===== config.mk =====
export PLATFORM = ihp-sg13g2
export DESIGN_NAME = tank_plant_emulator
export DESIGN_NICKNAME = d
export VERILOG_FILES = /design/src/rtl/tank_plant_emulator.sv
export SDC_FILE = /design/constraint.sdc
export NUM_CORES = 1
export LEC_CHECK = 0
export BUFFER_PORTS_ARGS = -buffer_cell sg13g2_buf_2
export CORE_ASPECT_RATIO = 1.75
export CORE_MARGIN = 24
export CORE_UTILIZATION = 64
export DETAILED_ROUTE_END_ITERATION = 8
export PLACE_DENSITY = 0.88
export SLEW_MARGIN = 0
export SYNTH_ARGS = -nofsm -noshare
export SYNTH_HDL_FRONTEND = slang
export SYNTH_SLANG_ARGS = --single-unit

===== constraint.sdc =====
create_clock -name CLK100MHZ -period 4.1 [get_ports CLK100MHZ]
set_input_delay 0.205 -clock CLK100MHZ [delete_from_list [all_inputs] [get_ports CLK100MHZ]]
set_output_delay 0.205 -clock CLK100MHZ [all_outputs]
set_load 0.02 [all_outputs]

===== src/rtl/tank_plant_emulator.sv =====
// Water-tank plant model driving level-sensor flags back to a pump PLC.
// Level is integrated once per prescaler tick from pump/drain commands.
module tank_plant_emulator #(
  parameter int TICK_DIV    = 1000000,
  parameter int FILL_RATE   = 3,
  parameter int DRAIN_RATE  = 2,
  parameter int LOW_TH      = 40,
  parameter int MID_TH      = 128,
  parameter int HIGH_TH     = 220,
  parameter int THERM_STEP  = 31,
  parameter int SPILL_TICKS = 4
) (
  input  logic       CLK100MHZ,
  input  logic       reset,
  input  logic       pump1,
  input  logic       pump2,
  input  logic       drain_en,
  input  logic       spill_clr,
  input  logic [7:0] init_level,
  output logic       Low,
  output logic       Mid,
  output logic       High,
  output logic [7:0] water_indication,
  output logic [7:0] level,
  output logic [2:0] plant_state,
  output logic       spill,
  output logic       tick
);
  typedef enum logic [2:0] {
    ST_EMPTY    = 3'd0,
    ST_STEADY   = 3'd1,
    ST_FILLING  = 3'd2,
    ST_DRAINING = 3'd3,
    ST_FULL     = 3'd4
  } state_t;

  localparam int PW = (TICK_DIV > 2) ? $clog2(TICK_DIV) : 1;
  localparam int SW = $clog2(SPILL_TICKS + 1);
  localparam logic [PW-1:0] PS_PRE  = PW'(TICK_DIV - 2);
  localparam logic [SW-1:0] SP_MAX  = SW'(SPILL_TICKS);

  logic [PW-1:0]     ps_cnt;
  logic [SW-1:0]     sp_cnt, sp_cnt_nxt;
  logic signed [9:0] net;
  int                sum;
  logic [7:0]        level_nxt, sense_src, bar_nxt;
  logic              full_in;
  state_t            st_q, st_nxt, st_init;

  assign plant_state = st_q;

  always_comb begin
    net = 10'(FILL_RATE * (int'(pump1) + int'(pump2)) - DRAIN_RATE * int'(drain_en));
    sum = int'(level) + int'(net);
    // Saturate at both rails; the tank never wraps.
    if (sum > 255)    level_nxt = 8'hFF;
    else if (sum < 0) level_nxt = 8'h00;
    else              level_nxt = 8'(sum);

    if (level_nxt == 8'hFF)      st_nxt = ST_FULL;
    else if (level_nxt == 8'h00) st_nxt = ST_EMPTY;
    else if (net > 0)            st_nxt = ST_FILLING;
    else if (net < 0)            st_nxt = ST_DRAINING;
    else                         st_nxt = ST_STEADY;

    if (init_level == 8'h00)      st_init = ST_EMPTY;
    else if (init_level == 8'hFF) st_init = ST_FULL;
    else                          st_init = ST_STEADY;

    // Holding the counter between ticks keeps spill re-asserting while saturated.
    full_in    = (level == 8'hFF) && (net > 0);
    sp_cnt_nxt = sp_cnt;
    if (tick) begin
      if (!full_in)              sp_cnt_nxt = '0;
      else if (sp_cnt != SP_MAX) sp_cnt_nxt = sp_cnt + 1'b1;
    end

    sense_src = reset ? init_level : level;
    bar_nxt   = '0;
    for (int i = 0; i < 8; i++)
      bar_nxt[i] = int'(sense_src) >= THERM_STEP * (i + 1);
  end

  always_ff @(posedge CLK100MHZ) begin
    if (reset) begin
      ps_cnt <= '0;
      tick   <= 1'b0;
      level  <= init_level;
      st_q   <= st_init;
      sp_cnt <= '0;
      spill  <= 1'b0;
    end else begin
      // tick is registered one count early so it coincides with count TICK_DIV-1.
      ps_cnt <= tick ? '0 : ps_cnt + 1'b1;
      tick   <= (ps_cnt == PS_PRE) && !tick;
      if (tick) begin
        level <= level_nxt;
        st_q  <= st_nxt;
      end
      sp_cnt <= sp_cnt_nxt;
      if (sp_cnt_nxt == SP_MAX) spill <= 1'b1;
      else if (spill_clr)       spill <= 1'b0;
    end
  end

  // Sensors follow level with one cycle of latency, and init_level during reset.
  always_ff @(posedge CLK100MHZ) begin
    Low              <= int'(sense_src) >= LOW_TH;
    Mid              <= int'(sense_src) >= MID_TH;
    High             <= int'(sense_src) >= HIGH_TH;
    water_indication <= bar_nxt;
  end
endmodule


==> impl_metrics.yaml, run 1 <==
setup_path:
  crit_path_end: "plant_state[1]"
  crit_chain: "buf_1, inv_1, a21oi_1, a221oi_1, o21ai_1, or4_1, a221oi_1, nor4_1, a21o_1"
  worstReg2RegEnd: "plant_state[1]"
  critPathMaxFanout: 8
  max_stage_delay_ps: 270
  critPathSlowestCell: "dfrbpq_1"
  worst-setup-path-type: "reg -> reg"
  critPathBufInv: 2
  cp_common_cell: "a221oi_1"
  required_ps: 4220
  reg2reg_depth: 9
  cp-end-kind: "flip-flop"
  crit_start: "level[1]"
  r2r_start: "level[1]"
  worst-endpoint-arrival_ps: 1880
  start_kind: "flip-flop"
  critPathTopFamily: "compound AO/OA/AOI/OAI gates"
  crit_cells: 9
  regToRegSetupSlack_ps: 2330
grt:
  grt_use_metal2: 0.241
  grt_max_degree: 9
  gr-total-overflow: 0
  antenna_found_initial: 0
  metal4_usage: 0.00893
  grt_pass1_wl_microns: 17800
  grt_busiest_layer: "Metal2"
  grtUsagemetal3: 0.0916
  grt_util_all_layers: 0.0802
  grt_pass1_vias: 2782
synth:
  yosysTopAreaCell: "dfrbpq_1"
  ys_ff_latch: 47
  seq_area_frac_synth: 0.417
  yosysWarnings: 1
  synthTopCellsByArea: "dfrbpq_1, nor2_1, o21ai_1"
  synth_top_area_frac: 0.417
  syn_area_per_cell_sq_um: 14.2
  syn_area_sq_um: 5520
  synth_cell_types: 33
  syn_inst: 389
clocking:
  clkSinkCount: 47
  post_cts_resized: 0
  numCtsBuffers: 9
  cts_setup_buffers: 0
  htree_levels: 3
  cts_tree: "done"
  clk_latency_ps: 230
  ctsHoldBuffers: 0
  path_clk_slew_ps: 50
  clk_path_buf_depth: 2
  cts_root_buf: "buf_4"
timing:
  hold_ws_ps: 167
  finalCritPeriodShare: 0.431
  slew-limit-headroom: 0.864
  grt_setup_unrepaired: "false"
  finClkSkew_ps: 3.34
  finalSetupTns_ps: 0
  tightest_slew_ps: 342
  min_period_ps: 1770
  drv_fanout: 0
  final_hold_viol_count: 0
  finalSetupViolations: 0
  clock.fmax_mhz: 566
  slew_violations: 0
floorplan:
  io_pins: 38
  tap_cells: 0
  start_util: 0.673
  coreArea_sq_um: 8210
  rows: 31
  fp.dieW_microns: 118
  fp.dieH_microns: 171
  design.die.area_sq_um: 20200
route:
  route.detailed.drc: 0
  drt_pass1_iterations: 5
  drtIter0Drc: 325
  wl_per_cell_microns: 23.4
  vias_per_cell: 6.32
  wirelength_microns: 11300
  ant_nets: 0
  vias: 3053
power:
  ir_drop_mv: 3.16
  leakage_nw: 143
  p_per_area_nw_per_um2: 151
job:
  cap_violations: 0
cells_and_area:
  layout-area-overhead-vs-synth_pct: 14.6
  layout-drive-gt1-share: 0.106
  finalNetCount: 498
  final_core_util: 0.770
  antenna_cells: 0
  stdcell_count: 483
placed_design:
  io_buffer_count: 37
  dp_cells: 473
  gp_congestion: 0.554
  hpwl_microns: 9200
hold_path:
  hp-class: "in -> reg"
status:
  status: "completed"
## per-stage QoR
stage	cell area [sq um]	total power [mW]	setup slack [ps]
after detailed placement	6190	0.787	2280
after floorplan	5860	0.742	2570
final	6330	0.957	2330
after global routing	6330	0.991	2190
after global placement	6190	0.785	2340
after CTS	6330	0.959	2340
## metal layers
| metal | wire [microns] | vias up |
|---|---|---|
| Metal1 | - | 1523 |
| Metal2 | 6350 | 1345 |
| Metal3 | 3850 | 183 |
| Metal4 | 1090 | 2 |
| Metal5 | 3 | - |
## cell usage after synthesis, drive strengths merged
cell    number
and2        15
nor3        10
xnor2       16
dfrbpq      47
mux4         1
o21ai       37
inv         18
a21oi       24
and3         4
or3          2
xor2         8
or2          3
nand4        8
a21o         8
nor2b        8
a22oi       10
nand2b      10
nand3b       1
nand2       39
buf         21
nor2        54
mux2         1
nand3       19
a221oi       6
tiehi        1
and4         6
nor4        10
or4          2
## area by class of cell
| class | count | area (sq um) |
|---|---|---|
| Clock buffer | 9 | 131 |
| Tie cell | 47 | 341 |
| Multi-Input combinational cell | 302 | 2950 |
| Clock inverter | 1 | 5.44 |
| Timing Repair Buffer | 59 | 495 |
| Inverter | 18 | 98.0 |
| Sequential cell | 47 | 2300 |
| Fill cell | 383 | 1890 |
## registers in the layout, summed over array words and instances (netlist names)
register          flops
sp_cnt                3
plant_state           3
level                 8
Mid                   1
water_indication      8
High                  1
spill                 1
tick                  1
Low                   1
ps_cnt               20
## how the worst min path moves through the flow
stage,depth (start not counted),end,startpoint,slack (ps)
final,2,level[6],reset,170
after global routing,3,level[3],init_level[3],150
after CTS,2,level[6],reset,160
after detailed placement,2,tick,ps_cnt[16],310
after global placement,2,tick,ps_cnt[16],290
after floorplan,2,tick,ps_cnt[16],270
## cells in the final DEF (no fill, tap or decap), types with 10 or more instances in the layout
master,n
xnor2_1,16
nand3_1,19
dfrbpq_1,47
nand2b_1,10
buf_2,37
and2_1,15
inv_1,19
buf_1,22
a22oi_1,10
nand2_1,38
tiehi,47
nor2_1,54
o21ai_1,37
a21oi_1,24
## logic make-up (layout without fill, tap and decap cells)
group	after synthesis	count (layout)	share of synthesized area
other cells	1	47	0.00131
mux	2	2	0.0102
compound gates	85	85	0.154
xor+xnor	24	24	0.0631
buf+inv	39	87	0.0470
flops	47	47	0.417
simple gates	191	191	0.308
## worst reg2reg max path, delay by kind of cell, from the launching register on
| family | cells | stage delay (ps) |
|---|---|---|
| AO/OA/AOI/OAI | 5 | 760 |
| buffers and inverters | 2 | 330 |
| AND/OR/NAND/NOR | 2 | 300 |
| flip-flops | 1 | 270 |
## power by group
| group | total (mW) | internal [mW] | switching (mW) |
|---|---|---|---|
| sequential | 0.647 | 0.636 | 0.0110 |
| clock | 0.174 | 0.0813 | 0.0927 |
| combinational | 0.136 | 0.0483 | 0.0876 |
| total | 0.957 | 0.765 | 0.191 |
(Power assumes the default switching activity.)
==> inputs of run 2 (changes only) <==
CORE_UTILIZATION = 59   (was 64)
PLACE_DENSITY = 0.82   (was 0.88)
clock period = 1.8 ns   (was 4.1 ns; I/O delays follow)
==> impl_metrics.yaml, run 2 (same netlist as run 1, synthesis figures left out) <==
route:
  drt_pass1_iterations: 4
  wl_per_cell_microns: 23.0
  ant_nets: 0
  route.detailed.drc: 0
  wirelength_microns: 11300
  drtIter0Drc: 222
  vias_per_cell: 6.19
  vias: 3059
cells_and_area:
  layout-area-overhead-vs-synth_pct: 16.0
  layout_commonest_cell: "nor2_1"
  most-common-layout-cells: "nor2_1, dfrbpq_1, tiehi"
  largestRegisters: "ps_cnt x20, level x8, water_indication x8"
  largest-register: "ps_cnt"
  antenna_cells: 0
  largest_reg_flops: 20
  stdcell_count: 494
  finalNetCount: 509
  layout-drive-gt1-share: 0.103
  fillerInstances: 473
hold_path:
  hp-class: "in -> reg"
  hold_start: "init_level[0]"
  timing.hold.worst_path_depth: 3
  hold_end: "level[0]"
power:
  clkPwrFrac: 0.181
  switching_share: 0.200
  p_switching_mw: 0.436
  p_per_area_nw_per_um2: 341
  p_int_mw: 1.75
  ir_drop_mv: 4.02
  total_power_mw: 2.18
  p_seq_frac: 0.675
  comb_power_share: 0.144
  leakage_nw: 192
timing:
  slew-limit-headroom: 0.878
  grt_setup_unrepaired: "false"
  finalSetupViolations: 0
  drv_fanout: 0
  clock.fmax_mhz: 607
  finClkSkew_ps: 4.35
  tightest_slew_ps: 307
  final_hold_viol_count: 0
  slew_violations: 0
  min_period_ps: 1650
  finalSetupTns_ps: 0
  finalCritPeriodShare: 0.915
clocking:
  cts_setup_buffers: 0
  post_cts_resized: 0
  clk_path_buf_depth: 2
  path_clk_slew_ps: 50
  cts_tree: "done"
  cts_root_buf: "buf_4"
  ctsHoldBuffers: 0
  clk_latency_ps: 220
  htree_levels: 3
  clkSinkCount: 47
  numCtsBuffers: 9
setup_path:
  required_ps: 1910
  worst-setup-path-type: "reg -> reg"
  regToRegSetupSlack_ps: 150
  critPathTopFamily: "compound AO/OA/AOI/OAI gates"
  crit_chain: "buf_1, o21ai_1, o21ai_1, a21oi_1, nand2b_1, a221oi_1, nor2_1, a21o_1"
  crit_cells: 8
  cp-end-kind: "flip-flop"
  critPathSlowestCell: "o21ai_1"
  start_kind: "flip-flop"
  r2r_start: "level[2]"
  worstReg2RegEnd: "plant_state[0]"
  cp_common_cell: "o21ai_1"
  critPathBufInv: 1
  reg2reg_depth: 8
  max_stage_delay_ps: 310
  critPathMaxFanout: 7
  worst-endpoint-arrival_ps: 1760
placed_design:
  hpwl_microns: 9500
  dp_cells: 484
  io_buffer_count: 37
  gp_congestion: 0.501
grt:
  grt_pass1_wl_microns: 18300
  gr-total-overflow: 0
  grt_max_degree: 9
  antenna_found_initial: 0
  grt_pass1_vias: 2850
  grt_util_all_layers: 0.0775
floorplan:
  rows: 33
  fp.dieH_microns: 176
  io_pins: 38
  fp.dieW_microns: 121
  design.die.area_sq_um: 21300
  tap_cells: 0
  start_util: 0.607
  coreArea_sq_um: 9100
status:
  status: "completed"
job:
  cap_violations: 0
-- run 2: metal layers --
metal   wire length (microns)  vias up  global-route usage
Metal1                      -     1550                   -
Metal2                   6500     1342               0.230
Metal3                   3830      167              0.0882
Metal4                   1010        0             0.00738
Metal5                      0        -                   0
-- run 2: tightest hold or removal path: cells and delay by family --
family | cells | cell delay [ps]
buffers and inverters | 1 | 80
and+or+nand+nor | 1 | 50
AOI/OAI and AO/OA | 1 | 30
-- run 2: cell type report --
class | count | area [sq um] | share of cell area
clock inverters | 1 | 5.44 | 0.000850
multi-input cells | 302 | 2950 | 0.461
repair buffers | 70 | 575 | 0.0898
clock buffers | 9 | 131 | 0.0204
inverters | 18 | 98.0 | 0.0153
flip-flops and latches | 47 | 2300 | 0.359
tie cells | 47 | 341 | 0.0532
-- run 2: power by group through the flow --
stage / Sequential, mW / Combinational, mW / Clock (mW)
floorplan: 1.50 / 0.187 / 0
global placement: 1.49 / 0.307 / 0
detailed placement: 1.49 / 0.309 / 0
CTS: 1.47 / 0.311 / 0.413
global route: 1.48 / 0.351 / 0.451
finish: 1.47 / 0.314 / 0.395
-- run 2: worst max path at each step --
stage | startpoint | slack [ps] | to
2_1_floorplan | level[5] | 270 | plant_state[1]
3_3_place_gp | pump1 | 160 | plant_state[1]
3_5_place_dp | pump1 | 160 | plant_state[0]
4_1_cts | ps_cnt[0] | 150 | ps_cnt[19]
5_1_grt | level[2] | 20 | plant_state[1]
6_report | level[2] | 150 | plant_state[0]
-- run 2: per-stage QoR --
step	setup slack [ps]	instance area, sq um	utilization	hold slack [ps]
4_1_cts	155	6410	0.704	47.4
3_3_place_gp	156	6270	0.689	293
2_1_floorplan	272	5860	-	189
5_1_grt	23.1	6410	0.704	42.3
6_report	153	6410	0.704	63.9
3_5_place_dp	163	6270	0.689	300
